==> src/rtl/cpu_ctrl_pkg.sv <==
`default_nettype none
// ============================================================================
//  Module      : cpu_ctrl_pkg
//  Description : Shared definitions for the hardwired control sequencer.
//                Contents: opcodes, ALU function codes (shared with the ALU),
//                sequencer states, instruction classes, IR field positions
//                and the opcode decode helpers.
//  Revision    : 1.0  initial release
// ============================================================================
package cpu_ctrl_pkg;

    // Positions of the instruction fields within IR
    localparam int IR_OP_MSB = 31;
    localparam int IR_OP_LSB = 27;
    localparam int IR_RA_MSB = 26;
    localparam int IR_RA_LSB = 23;
    localparam int IR_RB_MSB = 22;
    localparam int IR_RB_LSB = 19;
    localparam int IR_RC_MSB = 18;
    localparam int IR_RC_LSB = 15;

    // Opcodes
    localparam logic [4:0] OP_ADD  = 5'b00000;
    localparam logic [4:0] OP_SUB  = 5'b00001;
    localparam logic [4:0] OP_AND  = 5'b00010;
    localparam logic [4:0] OP_OR   = 5'b00011;
    localparam logic [4:0] OP_SHR  = 5'b00100;
    localparam logic [4:0] OP_SHRA = 5'b00101;
    localparam logic [4:0] OP_SHL  = 5'b00110;
    localparam logic [4:0] OP_ROR  = 5'b00111;
    localparam logic [4:0] OP_ROL  = 5'b01000;
    localparam logic [4:0] OP_MUL  = 5'b01001;
    localparam logic [4:0] OP_DIV  = 5'b01010;
    localparam logic [4:0] OP_NEG  = 5'b01011;
    localparam logic [4:0] OP_NOT  = 5'b01100;
    localparam logic [4:0] OP_NOP  = 5'b11010;
    localparam logic [4:0] OP_HALT = 5'b11011;

    // ALU function codes; the ALU decodes exactly these values
    localparam logic [3:0] ALU_ADD  = 4'd0;
    localparam logic [3:0] ALU_SUB  = 4'd1;
    localparam logic [3:0] ALU_AND  = 4'd2;
    localparam logic [3:0] ALU_OR   = 4'd3;
    localparam logic [3:0] ALU_SHR  = 4'd4;
    localparam logic [3:0] ALU_SHRA = 4'd5;
    localparam logic [3:0] ALU_ROR  = 4'd6;
    localparam logic [3:0] ALU_SHL  = 4'd7;
    localparam logic [3:0] ALU_ROL  = 4'd8;
    localparam logic [3:0] ALU_MUL  = 4'd9;
    localparam logic [3:0] ALU_DIV  = 4'd10;
    localparam logic [3:0] ALU_NEG  = 4'd11;
    localparam logic [3:0] ALU_NOT  = 4'd12;

    typedef enum logic [3:0] {
        ST_IDLE = 4'd0,
        ST_T0   = 4'd1,
        ST_T1   = 4'd2,
        ST_T2   = 4'd3,
        ST_T3   = 4'd4,
        ST_T4   = 4'd5,
        ST_T5   = 4'd6,
        ST_T6   = 4'd7,
        ST_HALT = 4'd8
    } state_t;

    typedef enum logic [2:0] {
        CLS_REGREG  = 3'd0,
        CLS_UNARY   = 3'd1,
        CLS_MULDIV  = 3'd2,
        CLS_NOP     = 3'd3,
        CLS_HALT    = 3'd4,
        CLS_ILLEGAL = 3'd5
    } op_class_t;

    function automatic op_class_t op_class(input logic [4:0] op);
        case (op)
            OP_ADD, OP_SUB, OP_AND, OP_OR, OP_SHR,
            OP_SHRA, OP_SHL, OP_ROR, OP_ROL:  return CLS_REGREG;
            OP_NEG, OP_NOT:                   return CLS_UNARY;
            OP_MUL, OP_DIV:                   return CLS_MULDIV;
            OP_NOP:                           return CLS_NOP;
            OP_HALT:                          return CLS_HALT;
            default:                          return CLS_ILLEGAL;
        endcase
    endfunction

    // Opcode numbering differs from ALU numbering (SHL/ROR are swapped)
    function automatic logic [3:0] alu_code(input logic [4:0] op);
        case (op)
            OP_ADD:  return ALU_ADD;
            OP_SUB:  return ALU_SUB;
            OP_AND:  return ALU_AND;
            OP_OR:   return ALU_OR;
            OP_SHR:  return ALU_SHR;
            OP_SHRA: return ALU_SHRA;
            OP_SHL:  return ALU_SHL;
            OP_ROR:  return ALU_ROR;
            OP_ROL:  return ALU_ROL;
            OP_MUL:  return ALU_MUL;
            OP_DIV:  return ALU_DIV;
            OP_NEG:  return ALU_NEG;
            OP_NOT:  return ALU_NOT;
            default: return 4'd0;
        endcase
    endfunction

endpackage
`default_nettype wire

==> src/rtl/control_sequencer_if.sv <==
`default_nettype none
// ============================================================================
//  Module      : control_sequencer_if
//  Description : Control bus between the sequencer and the datapath.
//                IR flows datapath -> sequencer; all strobes, ALUop and
//                status flags flow sequencer -> datapath.
//                master : sequencer side      slave : datapath side
//  Revision    : 1.0  initial release
// ============================================================================
interface control_sequencer_if #(
    parameter int NREG = 16
);
    logic [31:0]     IR;
    logic [NREG-1:0] Rin;
    logic [NREG-1:0] Rout;
    logic            PCin, PCout, IncPC, MARin, MDRin, MDRout, IRin, Read;
    logic            Yin, Zlowin, Zhighin, Zlowout, Zhighout, LOin, HIin;
    logic [3:0]      ALUop;
    logic            busy, halted, illegal;

    modport master (
        input  IR,
        output Rin, Rout, PCin, PCout, IncPC, MARin, MDRin, MDRout, IRin, Read,
        output Yin, Zlowin, Zhighin, Zlowout, Zhighout, LOin, HIin,
        output ALUop, busy, halted, illegal
    );

    modport slave (
        output IR,
        input  Rin, Rout, PCin, PCout, IncPC, MARin, MDRin, MDRout, IRin, Read,
        input  Yin, Zlowin, Zhighin, Zlowout, Zhighout, LOin, HIin,
        input  ALUop, busy, halted, illegal
    );
endinterface
`default_nettype wire

==> src/rtl/reg_select.sv <==
`default_nettype none
// ============================================================================
//  Module      : reg_select
//  Description : 4-bit register field plus enable -> one-hot register select.
//                Ports: field (register number), en (select enable),
//                       onehot (NREG-bit select, all-zero when disabled).
//  Revision    : 1.0  initial release
// ============================================================================
module reg_select #(
    parameter int NREG = 16
) (
    input  wire logic [3:0]      field,
    input  wire logic            en,
    output      logic [NREG-1:0] onehot
);
    always_comb begin
        onehot = '0;
        for (int i = 0; i < NREG; i++) begin
            if (en && (field == 4'(i))) begin
                onehot[i] = 1'b1;
            end
        end
    end
endmodule
`default_nettype wire

==> src/rtl/control_sequencer.sv <==
`default_nettype none
// ============================================================================
//  Module      : control_sequencer
//  Description : Hardwired control unit. Fetches (T0-T2) from PC, then
//                executes the 3-register instruction in IR (T3-T6).
//                Ports: clock (rising edge), clear (async, active low),
//                       run (keep executing / finish and idle),
//                       bus   (IR in; datapath strobes, ALUop, busy, halted,
//                              illegal out).
//  Revision    : 1.0  initial release
// ============================================================================
module control_sequencer
    import cpu_ctrl_pkg::*;
#(
    parameter int NREG = 16
) (
    input  wire logic            clock,
    input  wire logic            clear,
    input  wire logic            run,
    control_sequencer_if.master  bus
);
    state_t          r_state;
    op_class_t       w_cls;
    logic [3:0]      w_alu;
    logic            w_ra_en, w_rb_en, w_rc_en;
    logic [NREG-1:0] w_rin, w_rout_b, w_rout_c;
    state_t          w_end_state;
    logic            w_unused_ir;

    assign w_cls       = op_class(bus.IR[IR_OP_MSB:IR_OP_LSB]);
    assign w_alu       = alu_code(bus.IR[IR_OP_MSB:IR_OP_LSB]);
    assign w_end_state = run ? ST_T0 : ST_IDLE;
    assign w_unused_ir = ^bus.IR[IR_RC_LSB-1:0];

    // Rb and Rc selects are enabled in different states, so OR-ing them
    // never yields more than one bit.
    reg_select #(.NREG(NREG)) u_sel_ra (
        .field (bus.IR[IR_RA_MSB:IR_RA_LSB]), .en (w_ra_en), .onehot (w_rin));
    reg_select #(.NREG(NREG)) u_sel_rb (
        .field (bus.IR[IR_RB_MSB:IR_RB_LSB]), .en (w_rb_en), .onehot (w_rout_b));
    reg_select #(.NREG(NREG)) u_sel_rc (
        .field (bus.IR[IR_RC_MSB:IR_RC_LSB]), .en (w_rc_en), .onehot (w_rout_c));

    assign bus.Rin  = w_rin;
    assign bus.Rout = w_rout_b | w_rout_c;

    // State register; IR is only consulted from T3 onward
    always_ff @(posedge clock or negedge clear) begin
        if (!clear) begin
            r_state <= ST_IDLE;
        end else begin
            case (r_state)
                ST_IDLE: r_state <= run ? ST_T0 : ST_IDLE;
                ST_T0:   r_state <= ST_T1;
                ST_T1:   r_state <= ST_T2;
                ST_T2:   r_state <= ST_T3;
                ST_T3: begin
                    case (w_cls)
                        CLS_HALT:             r_state <= ST_HALT;
                        CLS_NOP, CLS_ILLEGAL: r_state <= w_end_state;
                        default:              r_state <= ST_T4;
                    endcase
                end
                ST_T4:   r_state <= (w_cls == CLS_UNARY)  ? w_end_state : ST_T5;
                ST_T5:   r_state <= (w_cls == CLS_MULDIV) ? ST_T6 : w_end_state;
                ST_T6:   r_state <= w_end_state;
                ST_HALT: r_state <= ST_HALT;
                default: r_state <= ST_IDLE;
            endcase
        end
    end

    // Moore output decode; reset forces IDLE, so every output clears at once
    always_comb begin
        w_ra_en      = 1'b0;
        w_rb_en      = 1'b0;
        w_rc_en      = 1'b0;
        bus.PCin     = 1'b0;
        bus.PCout    = 1'b0;
        bus.IncPC    = 1'b0;
        bus.MARin    = 1'b0;
        bus.MDRin    = 1'b0;
        bus.MDRout   = 1'b0;
        bus.IRin     = 1'b0;
        bus.Read     = 1'b0;
        bus.Yin      = 1'b0;
        bus.Zlowin   = 1'b0;
        bus.Zhighin  = 1'b0;
        bus.Zlowout  = 1'b0;
        bus.Zhighout = 1'b0;
        bus.LOin     = 1'b0;
        bus.HIin     = 1'b0;
        bus.ALUop    = 4'd0;
        bus.illegal  = 1'b0;
        bus.halted   = (r_state == ST_HALT);
        bus.busy     = (r_state != ST_IDLE) && (r_state != ST_HALT);
        case (r_state)
            ST_T0: begin
                bus.PCout = 1'b1; bus.MARin = 1'b1; bus.IncPC = 1'b1; bus.Zlowin = 1'b1;
            end
            ST_T1: begin
                bus.Zlowout = 1'b1; bus.PCin = 1'b1; bus.Read = 1'b1; bus.MDRin = 1'b1;
            end
            ST_T2: begin
                bus.MDRout = 1'b1; bus.IRin = 1'b1;
            end
            ST_T3: begin
                case (w_cls)
                    CLS_REGREG, CLS_MULDIV: begin
                        w_rb_en = 1'b1; bus.Yin = 1'b1;
                    end
                    CLS_UNARY: begin
                        // Single-operand ops go straight to the ALU in T3
                        w_rb_en = 1'b1; bus.ALUop = w_alu; bus.Zlowin = 1'b1;
                    end
                    CLS_ILLEGAL: bus.illegal = 1'b1;
                    default: ;
                endcase
            end
            ST_T4: begin
                case (w_cls)
                    CLS_REGREG: begin
                        w_rc_en = 1'b1; bus.ALUop = w_alu; bus.Zlowin = 1'b1;
                    end
                    CLS_MULDIV: begin
                        w_rc_en = 1'b1; bus.ALUop = w_alu;
                        bus.Zlowin = 1'b1; bus.Zhighin = 1'b1;
                    end
                    CLS_UNARY: begin
                        bus.Zlowout = 1'b1; w_ra_en = 1'b1;
                    end
                    default: ;
                endcase
            end
            ST_T5: begin
                case (w_cls)
                    CLS_REGREG: begin
                        bus.Zlowout = 1'b1; w_ra_en = 1'b1;
                    end
                    CLS_MULDIV: begin
                        bus.Zlowout = 1'b1; bus.LOin = 1'b1;
                    end
                    default: ;
                endcase
            end
            ST_T6: begin
                if (w_cls == CLS_MULDIV) begin
                    bus.Zhighout = 1'b1; bus.HIin = 1'b1;
                end
            end
            default: ;
        endcase
    end
endmodule
`default_nettype wire

==> src/flat_wrapper.sv <==
// flat-port wrapper written by rule: the top's interface ports become plain ports
module control_sequencer_flat import cpu_ctrl_pkg::*;
#(
    parameter int NREG = 16
)
  (clock, clear, run, bus_IR, bus_Rin, bus_Rout, bus_PCin, bus_PCout, bus_IncPC, bus_MARin, bus_MDRin, bus_MDRout, bus_IRin, bus_Read, bus_Yin, bus_Zlowin, bus_Zhighin, bus_Zlowout, bus_Zhighout, bus_LOin, bus_HIin, bus_ALUop, bus_busy, bus_halted, bus_illegal);
  control_sequencer_if #(.NREG(NREG)) bus_i ();
  input  wire logic clock;
  input  wire logic clear;
  input  wire logic run;
  input wire logic [$bits(bus_i.IR)-1:0] bus_IR;
  output wire logic [$bits(bus_i.Rin)-1:0] bus_Rin;
  output wire logic [$bits(bus_i.Rout)-1:0] bus_Rout;
  output wire logic [$bits(bus_i.PCin)-1:0] bus_PCin;
  output wire logic [$bits(bus_i.PCout)-1:0] bus_PCout;
  output wire logic [$bits(bus_i.IncPC)-1:0] bus_IncPC;
  output wire logic [$bits(bus_i.MARin)-1:0] bus_MARin;
  output wire logic [$bits(bus_i.MDRin)-1:0] bus_MDRin;
  output wire logic [$bits(bus_i.MDRout)-1:0] bus_MDRout;
  output wire logic [$bits(bus_i.IRin)-1:0] bus_IRin;
  output wire logic [$bits(bus_i.Read)-1:0] bus_Read;
  output wire logic [$bits(bus_i.Yin)-1:0] bus_Yin;
  output wire logic [$bits(bus_i.Zlowin)-1:0] bus_Zlowin;
  output wire logic [$bits(bus_i.Zhighin)-1:0] bus_Zhighin;
  output wire logic [$bits(bus_i.Zlowout)-1:0] bus_Zlowout;
  output wire logic [$bits(bus_i.Zhighout)-1:0] bus_Zhighout;
  output wire logic [$bits(bus_i.LOin)-1:0] bus_LOin;
  output wire logic [$bits(bus_i.HIin)-1:0] bus_HIin;
  output wire logic [$bits(bus_i.ALUop)-1:0] bus_ALUop;
  output wire logic [$bits(bus_i.busy)-1:0] bus_busy;
  output wire logic [$bits(bus_i.halted)-1:0] bus_halted;
  output wire logic [$bits(bus_i.illegal)-1:0] bus_illegal;
  assign bus_i.IR = bus_IR;
  assign bus_Rin = bus_i.Rin;
  assign bus_Rout = bus_i.Rout;
  assign bus_PCin = bus_i.PCin;
  assign bus_PCout = bus_i.PCout;
  assign bus_IncPC = bus_i.IncPC;
  assign bus_MARin = bus_i.MARin;
  assign bus_MDRin = bus_i.MDRin;
  assign bus_MDRout = bus_i.MDRout;
  assign bus_IRin = bus_i.IRin;
  assign bus_Read = bus_i.Read;
  assign bus_Yin = bus_i.Yin;
  assign bus_Zlowin = bus_i.Zlowin;
  assign bus_Zhighin = bus_i.Zhighin;
  assign bus_Zlowout = bus_i.Zlowout;
  assign bus_Zhighout = bus_i.Zhighout;
  assign bus_LOin = bus_i.LOin;
  assign bus_HIin = bus_i.HIin;
  assign bus_ALUop = bus_i.ALUop;
  assign bus_busy = bus_i.busy;
  assign bus_halted = bus_i.halted;
  assign bus_illegal = bus_i.illegal;
  control_sequencer #(.NREG(NREG)) u_core (.clock(clock), .clear(clear), .run(run), .bus(bus_i));
endmodule
==> config.mk <==
export PLATFORM = ihp-sg13g2
export DESIGN_NAME = control_sequencer_flat
export DESIGN_NICKNAME = d
export VERILOG_FILES = /design/src/rtl/cpu_ctrl_pkg.sv /design/src/rtl/control_sequencer_if.sv /design/src/rtl/reg_select.sv /design/src/rtl/control_sequencer.sv /design/src/flat_wrapper.sv
export SDC_FILE = /design/constraint.sdc
export NUM_CORES = 1
export LEC_CHECK = 0
export ABC_AREA = 1
export BUFFER_PORTS_ARGS = -buffer_cell sg13g2_buf_4
export CORE_MARGIN = 20
export CORE_UTILIZATION = 47
export CTS_CLUSTER_SIZE = 8
export DETAILED_ROUTE_END_ITERATION = 10
export PLACE_DENSITY_LB_ADDON = 0.2
export SETUP_SLACK_MARGIN = 0.02
export SLEW_MARGIN = 40
export SYNTH_ARGS = -nofsm -noshare
export SYNTH_HDL_FRONTEND = slang
export SYNTH_HIERARCHICAL = 1
export SYNTH_SLANG_ARGS = --single-unit
==> constraint.sdc <==
create_clock -name clock -period 2.7 [get_ports clock]
set_input_delay 0.54 -clock clock [delete_from_list [all_inputs] [get_ports clock]]
set_output_delay 0.54 -clock clock [all_outputs]
set_load 0.01 [all_outputs]
==> metrics.md, run 1 <==
| Metric | Value |
|---|---|
| Outcome | `completed` |
| Rel. slew slack | `0.898` |
| Setup CP Type | `primary input to output pin` |
| Post-synth top area share | `0.207` |
| Buffers on Ports | `73` |
| Post-CTS Setup Inserts | `0` |
| I/O pin count | `89` |
| CTS sink cnt | `4` |
| Max-cap violations | `0` |
| Core area | `approximately 0.0038 mm2` |
| Mean Syn Cell Area | `between 8 and 9 um2` |
| Largest net degree at the start of global routing | `9` |
| Peak per-stage delay on the critical path | `around 0.19 ns` |
| Drt drc | `0` |
| Worst path cell trace | `buf_4 -> nor2_2 -> inv_2 -> nand2_2 -> nor2_2 -> nor2_2 -> nand3_1 -> nand2_1 -> nand2_2 -> inv_1 -> nand3_1 -> nor2_1 -> or2_1 -> buf_4` |
| P per Cell Area | `between 150 and 200 mW/mm2` |
| Post-DP HPWL | `4800 um` |
| Share of layout cells above drive strength 1 | `0.332` |
| Final Hold Fails | `0` |
| RSZ-0062 raised after global routing | `false` |
| Register bit total from synthesis | `4` |
| Worst Path Required | `2.16 ns` |
| Worst-Margin Slew | `0.256 ns` |
| Setup TNS | `0 ns` |
| Arr. time, crit path | `1.83 ns` |
| Via Count | `between 1000 and 1500` |
| Gates resized, CTS repair | `0` |
| Die area | `0.0107 mm2` |
| Synth-to-Final Area Change | `55.2%` |
| Die Width | `just over 100 um` |
| Worst vdd ir | `0.000626 V` |
| DRT iter0 DRCs | `63` |
| Overflow left after global routing | `0` |
| Crit path time final | `2.37 ns` |
| Yosys warning count | `7` |
| Cell Count, Final, Fillers Out | `289` |
| Top delay family on crit path | `simple AND/OR/NAND/NOR gates` |
| CP max-delay cell | `nand3_1` |
| CTS root buf | `buf_2` |
| Final Cycle Share | `0.877` |
| Total power | `0.478 mW` |
| Final WL | `around 5300 um` |
| Synth cell count leaders | `nor2_1, inv_1, nand2_1` |
| Crit-path most repeated cell | `nor2_2` |
| Area leader, netlist | `nor2_1` |
| Gpl congestion | `0.536` |
| Final ANT Viol Nets | `0` |
| Syn Inst Count | `around 220` |
| Worst skew pair latency | `0.14 ns` |
| Fmax | `0.422 GHz` |
| Hold crit path type | `flip-flop to flip-flop` |
| Final Skew | `between 0.0004 and 0.0005 ns` |
| FP Rows | `16` |
| Number of global-route vias before repair | `1375` |
| First-pass GRT wire length | `8580 um` |
| Endpoints failing setup | `0` |
| Nets | `approximately 330` |
| N_taps | `0` |
| Register area share after synthesis | `0.104` |
| DR pass1 iterations | `4` |
| N_diodes | `0` |
| Overall Global Routing Usage | `0.0703` |
| Most area-consuming cells after synthesis | `nor2_1, inv_1, dfrbpq_1, nand3_1, nand2_1` |
| Pleak | `73.4 nW` |
| Crit. End Element | `output pin` |
| Synth Cell Area | `0.00189 mm2` |
| Via density | `4.76` |
| Worst Path Buf+Inv | `4` |
| Post-CTS Hold Buffers | `0` |
| Clock Path Buffers | `2` |
| H-tree depth | `1` |
| Most numerous cell in the Yosys netlist | `nor2_1` |
| Cts bufs inserted | `3` |
| Max Fanout on Critical Path | `6` |
| Reg with most FFs | `u_core/r_state` |
| Worst-path clk slew | `around 0.030 ns` |
| CTS tree | `done` |
| Initial antenna violation count | `0` |
| Wire per inst | `between 15 and 20 um` |
| Worst Setup Start Kind | `primary input` |
| Placed instance count | `approximately 290` |
| Initial Utilization | `0.497` |
| Slew Limit Fails | `0` |
| Number of distinct library cells after synthesis | `20` |
| Syn Nets | `254` |
| Pins over their fanout limit | `0` |
| Max reg flops | `4` |
| Die H | `103 um` |
| Largest registers | `u_core/r_state x4` |
| Prevailing post-synth register cell | `dfrbpq_1` |
-- cell usage in the layout (no fill, tap or decap), drive strengths merged --
cell,n
a21oi,6
dfrbpq,4
o21ai,4
nand2,27
nand3,21
nand2b,2
and2,3
buf,76
nor3,7
nor2,60
nor2b,14
inv,47
or2,16
nand4,1
nor4,1
-- power by group --
part	internal [mW]	total, mW	switching [mW]
clock network	0.0217	0.0372	0.0155
registers	0.115	0.126	0.0113
logic	0.154	0.314	0.161
-- tightest hold or removal path: cells and delay by family (launching register included) --
| family | cells | cell delay [ns] |
|---|---|---|
| and+or+nand+nor | 3 | 0.18 |
| DFF | 1 | 0.22 |
-- worst paths after layout --
path,start,cells past startpoint,to,slack [ns]
max in group asynchronous,clear,1,u_core/r_state[2],2.09
hold reg to reg,u_core/r_state[1],3,u_core/r_state[2],0.44
min in group asynchronous,clear,1,u_core/r_state[0],0.59
setup reg to reg,u_core/r_state[1],7,u_core/r_state[0],1.72
setup / recovery,bus_IR[28],14,bus_Rout[9],0.33
hold / removal,u_core/r_state[1],3,u_core/r_state[2],0.44
-- kinds of logic after synthesis --
| logic type | share of synthesized area |
|---|---|
| buffers and inverters | 0.173 |
| AND/OR/NAND/NOR | 0.675 |
| flip-flops | 0.104 |
| AO/OA/AOI/OAI | 0.0480 |
-- metal layers --
| layer | vias to the layer above | wire, um | global-route usage |
|---|---|---|---|
| Metal5 | - | 0 | 0 |
| Metal4 | 0 | 7 | 0 |
| Metal3 | 2 | 2230 | 0.101 |
| Metal2 | 575 | 3070 | 0.192 |
| Metal1 | 800 | - | - |
-- stage by stage --
step / util / setup WS (ns) / hold slack (ns) / cell area, um2
detailed placement: 0.764 / 0.339 / 0.424 / 2900
CTS: 0.771 / 0.335 / 0.433 / 2930
floorplan: - / 0.720 / 0.383 / 1890
global route: 0.771 / 0.138 / 0.461 / 2930
global placement: 0.764 / 0.376 / 0.423 / 2900
finish: 0.771 / 0.333 / 0.440 / 2930
-- area by class of cell --
class / instances / area, um2
multi-input combinational: 162 / 1370
sequential: 4 / 196
inverter: 47 / 283
timing repair buffer: 73 / 1060
fill: 221 / 871
clock buffer: 3 / 27.2
No activity file was read; power rests on OpenSTA's default activity.
==> run 2: changes to the inputs <==
Settings changed: CORE_UTILIZATION 47 to 45.
==> metrics.md, run 2 (synthesis gave the netlist of run 1 again) <==
| Metric | Value |
|---|---|
| Fill count | `219` |
| Outcome | `completed` |
| Max Fanout on Critical Path | `6` |
| Share of layout cells above drive strength 1 | `0.332` |
| Via density | `4.97` |
| Final Hold Fails | `0` |
| Pins over their fanout limit | `0` |
| Wire per inst | `18.6 um` |
| Final Cycle Share | `0.884` |
| RR Startpoint | `u_core/r_state[1]` |
| Fmax | `0.419 GHz` |
| DRT iter0 DRCs | `80` |
| Nets | `roughly 330` |
| Initial Utilization | `0.486` |
| Arr. time, crit path | `approximately 1.9 ns` |
| Crit-path most repeated cell | `nor2_2` |
| Max-cap violations | `0` |
| Die H | `105 um` |
| Worst-path clk slew | `0.03 ns` |
| Most common cell after layout, fill and taps aside | `buf_4` |
| Crit path time final | `approximately 2.4 ns` |
| Hold crit path type | `flip-flop to flip-flop` |
| Setup TNS | `0 ns` |
| Die Width | `105 um` |
| Pleak | `79.4 nW` |
| Worst skew pair latency | `0.14 ns` |
| Synth-to-Final Area Change | `55.2%` |
| Worst Path Required | `2.16 ns` |
| Via Count | `1436` |
| Post-CTS Setup Inserts | `0` |
| Gpl congestion | `0.537` |
| Slew Limit Fails | `0` |
| N_diodes | `0` |
| Endpoints failing setup | `0` |
| Post-DP HPWL | `4850 um` |
| CP max-delay cell | `nand3_1` |
| Final instance area | `0.00293 mm2` |
| Setup CP Type | `primary input to output pin` |
| Initial antenna violation count | `0` |
| Cts bufs inserted | `3` |
| CTS tree | `done` |
| DR pass1 iterations | `4` |
| Commonest cells after routing, fill and taps aside | `buf_4, nor2_1, inv_1` |
| H-tree depth | `1` |
| Largest registers | `u_core/r_state x4` |
| HP Start | `u_core/r_state[3]` |
| First-pass GRT wire length | `8720 um` |
| Worst path cell trace | `buf_4 -> nor2_2 -> inv_2 -> nand2_2 -> nor2_2 -> nor2_2 -> nand3_1 -> nand2_1 -> nand2_2 -> inv_1 -> nand3_1 -> nor2_1 -> or2_1 -> buf_4` |
| Peak per-stage delay on the critical path | `0.20 ns` |
| Final Skew | `0.00317 ns` |
| Buffers on Ports | `73` |
| Largest net degree at the start of global routing | `9` |
| FP Rows | `16` |
| Total power | `0.476 mW` |
| P per Cell Area | `between 150 and 200 mW/mm2` |
| Drt drc | `0` |
| Reg area | `196 um2` |
| RSZ-0062 raised after global routing | `false` |
| Placed cell areas | `a little under 0.003 mm2` |
| Multi-input gate area | `0.00137 mm2` |
| Clock Path Buffers | `2` |
| Core area | `around 0.0039 mm2` |
| CP Launch Point | `bus_IR[28]` |
| Rel. slew slack | `0.896` |
| Worst-Margin Slew | `0.262 ns` |
| Worst vdd ir | `0.000386 V` |
| Final ANT Viol Nets | `0` |
| Final WL | `5370 um` |
| Reg with most FFs | `u_core/r_state` |
| Overall Global Routing Usage | `0.0707` |
| Number of global-route vias before repair | `1427` |
| Die area | `approximately 0.011 mm2` |
| Crit. End Element | `output pin` |
| Overflow left after global routing | `0` |
| N_taps | `0` |
| CTS sink cnt | `4` |
| I/O pin count | `89` |
| CTS root buf | `buf_2` |
| Post-CTS Hold Buffers | `0` |
| Worst Setup Start Kind | `primary input` |
| Gates resized, CTS repair | `0` |
| Max reg flops | `4` |
run 2: cell counts in the layout (fill, tap and decap cells not counted):
Identical to the previous run, type by type.
run 2: worst paths after layout:
check	depth (start not counted)	end	slack (ns)
max	14	bus_Rout[13]	0.31
min	3	u_core/r_state[3]	0.43
max reg2reg	7	u_core/r_state[1]	1.73
min reg2reg	3	u_core/r_state[3]	0.43
max in group asynchronous	1	u_core/r_state[3]	2.09
min in group asynchronous	1	u_core/r_state[2]	0.58
run 2: through the flow:
stage	std cells	utilization	hold slack, ns	setup slack [ns]
floorplan	219	-	0.383	0.720
global placement	286	0.747	0.411	0.333
detailed placement	286	0.747	0.413	0.329
CTS	289	0.754	0.421	0.327
global route	289	0.754	0.459	0.142
finish	289	0.754	0.425	0.314
run 2: layout make-up:
cell class	count	share of cell area
Inverter	47	0.0965
Clock buffer	3	0.00928
Timing Repair Buffer	73	0.361
Sequential cell	4	0.0668
Multi-Input combinational cell	162	0.466
run 2: critical path: cells and delay by family:
kind / cells / cell delay, ns
simple gates: 10 / 0.98
buf+inv: 4 / 0.31
run 2: routing by layer:
metal,global-route usage,up-vias,wire length [um]
Metal1,-,793,-
Metal2,0.198,614,3120
Metal3,0.0984,29,2150
Metal4,0,0,99
Metal5,0,-,0
run 2: report_power, final:
part	switching, mW	internal, mW
registers	0.0107	0.115
logic	0.158	0.154
clock network	0.0162	0.0217
==> run 3: changes to the inputs <==
Settings changed: CORE_MARGIN 20 to 22.
==> metrics.md, run 3 (synthesis gave the netlist of run 1 again) <==
| Metric | Value |
|---|---|
| Rel. slew slack | `0.904` |
| Peak per-stage delay on the critical path | `0.19 ns` |
| Fmax | `0.418 GHz` |
| Endpoints failing setup | `0` |
| Setup CP Type | `primary input to output pin` |
| HP Start | `u_core/r_state[3]` |
| Arr. time, crit path | `about 1.9 ns` |
| Final ANT Viol Nets | `0` |
| RSZ-0062 raised after global routing | `false` |
| Crit path time final | `2.39 ns` |
| Final Cycle Share | `0.887` |
| Reg with most FFs | `u_core/r_state` |
| Final Skew | `~0.0031 ns` |
| Worst-path clk slew | `roughly 0.030 ns` |
| Synth-to-Final Area Change | `55.2%` |
| Gates resized, CTS repair | `0` |
| Crit-path most repeated cell | `nor2_2` |
| Worst Path Required | `2.16 ns` |
| Nets | `326` |
| Post-DP HPWL | `5040 um` |
| Overall Global Routing Usage | `0.0668` |
| Die H | `109 um` |
| RR Startpoint | `u_core/r_state[2]` |
| Via density | `approximately 5` |
| Drt drc | `0` |
| DR pass1 iterations | `4` |
| Overflow left after global routing | `0` |
| Max Fanout on Critical Path | `6` |
| Outcome | `completed` |
| CTS root buf | `buf_2` |
| Worst path cell trace | `buf_4 -> nor2_2 -> inv_2 -> nand2_2 -> nor2_2 -> nor2_2 -> nand3_1 -> nand2_1 -> nand2_2 -> inv_1 -> nand3_1 -> nor2_1 -> or2_1 -> buf_4` |
| I/O pin count | `89` |
| Wire per inst | `~20 um` |
| Slew Limit Fails | `0` |
| Placed instance count | `286` |
| Pins over their fanout limit | `0` |
| N_diodes | `0` |
| Worst Setup Start Kind | `primary input` |
| Largest net degree at the start of global routing | `9` |
| DRT iter0 DRCs | `slightly above 90` |
| Worst-Margin Slew | `0.242 ns` |
| Via Count | `approximately 1400` |
| Slack of the worst reg-to-reg path | `around 1.7 ns` |
| Gpl congestion | `0.554` |
| Max reg flops | `4` |
| Number of global-route vias before repair | `1403` |
| Cell Count, Final, Fillers Out | `slightly below 300` |
| Largest registers | `u_core/r_state x4` |
| Worst Path Buf+Inv | `4` |
| Reg-to-Reg End | `u_core/r_state[0]` |
| Commonest cells after routing, fill and taps aside | `buf_4, nor2_1, inv_1` |
| Final WL | `roughly 5700 um` |
| Pleak | `79.8 nW` |
| Sink of the worst hold path | `u_core/r_state[3]` |
| Top delay family on crit path | `simple AND/OR/NAND/NOR gates` |
| Final hold slack | `0.437 ns` |
| Worst skew pair latency | `approximately 0.14 ns` |
| Cts bufs inserted | `3` |
| Hold Path Depth | `3` |
| Initial antenna violation count | `0` |
| CTS sink cnt | `4` |
| Worst vdd ir | `0.000426 V` |
| Hold crit path type | `flip-flop to flip-flop` |
| Final Hold Fails | `0` |
| Setup TNS | `0 ns` |
| FP Rows | `16` |
| CP max-delay cell | `nand3_1` |
| Die area | `0.0118 mm2` |
| Core area | `slightly below 0.004 mm2` |
| FF-to-FF path depth | `7` |
| H-tree depth | `1` |
| Most common cell after layout, fill and taps aside | `buf_4` |
| Buffers on Ports | `between 70 and 80` |
| Post-CTS Setup Inserts | `0` |
| P per Cell Area | `164 mW/mm2` |
| CTS tree | `done` |
| Clock Path Buffers | `2` |
| N_taps | `0` |
| Die Width | `109 um` |
| Fill count | `226` |
| Initial Utilization | `0.486` |
| Share of layout cells above drive strength 1 | `0.332` |
| First-pass GRT wire length | `8980 um` |
| Crit. End Element | `output pin` |
| Max-cap violations | `0` |
| Post-CTS Hold Buffers | `0` |
-- run 3: cell counts in the layout (fill, tap and decap cells not counted) --
Identical to the previous run, type by type.
-- run 3: layer usage --
| metal | track usage | routed length, um | share of wire |
|---|---|---|---|
| Metal4 | 0 | 56 | 0.0099 |
| Metal5 | 0 | 0 | 0 |
| Metal3 | 0.0922 | 2220 | 0.39 |
| Metal2 | 0.188 | 3380 | 0.60 |
-- run 3: layout make-up --
type / count / area, um2 / area share
Multi-Input combinational cell: 162 / 1370 / 0.466
Timing Repair Buffer: 73 / 1060 / 0.361
Inverter: 47 / 283 / 0.0965
Sequential cell: 4 / 196 / 0.0668
Clock buffer: 3 / 27.2 / 0.00928
-- run 3: worst reg2reg max path: stages, from the launching register on --
cell and delay (ns):
dfrbpq_1 0.17, inv_1 0.09, nor4_2 0.24, nor2b_1 0.20, nor2b_1 0.05, nand2_1 0.04
nand2_1 0.07, nand2_1 0.04
-- run 3: worst max-delay path by stage --
stage,endpoint,cells past startpoint,startpoint
final,bus_Rout[14],14,bus_IR[28]
after global routing,bus_Rout[14],15,bus_IR[28]
after CTS,bus_Rout[13],14,bus_IR[28]
after detailed placement,bus_Rout[13],14,bus_IR[28]
after global placement,bus_Rout[15],14,bus_IR[28]
after floorplan,bus_Rout[0],12,bus_IR[28]
-- run 3: per-stage QoR --
stage	worst slack, ns	util	area, um2	power (mW)
2_1_floorplan	0.720	-	1890	0.293
3_3_place_gp	0.350	0.747	2900	0.438
3_5_place_dp	0.320	0.747	2900	0.443
4_1_cts	0.319	0.754	2930	0.482
5_1_grt	0.127	0.754	2930	0.520
6_report	0.306	0.754	2930	0.480
-- run 3: report_power, final --
group          internal [mW]  switching, mW  total (mW)
sequential             0.115         0.0116       0.127
clock                 0.0217         0.0155      0.0371
combinational          0.154          0.162       0.316
total                  0.291          0.189       0.480
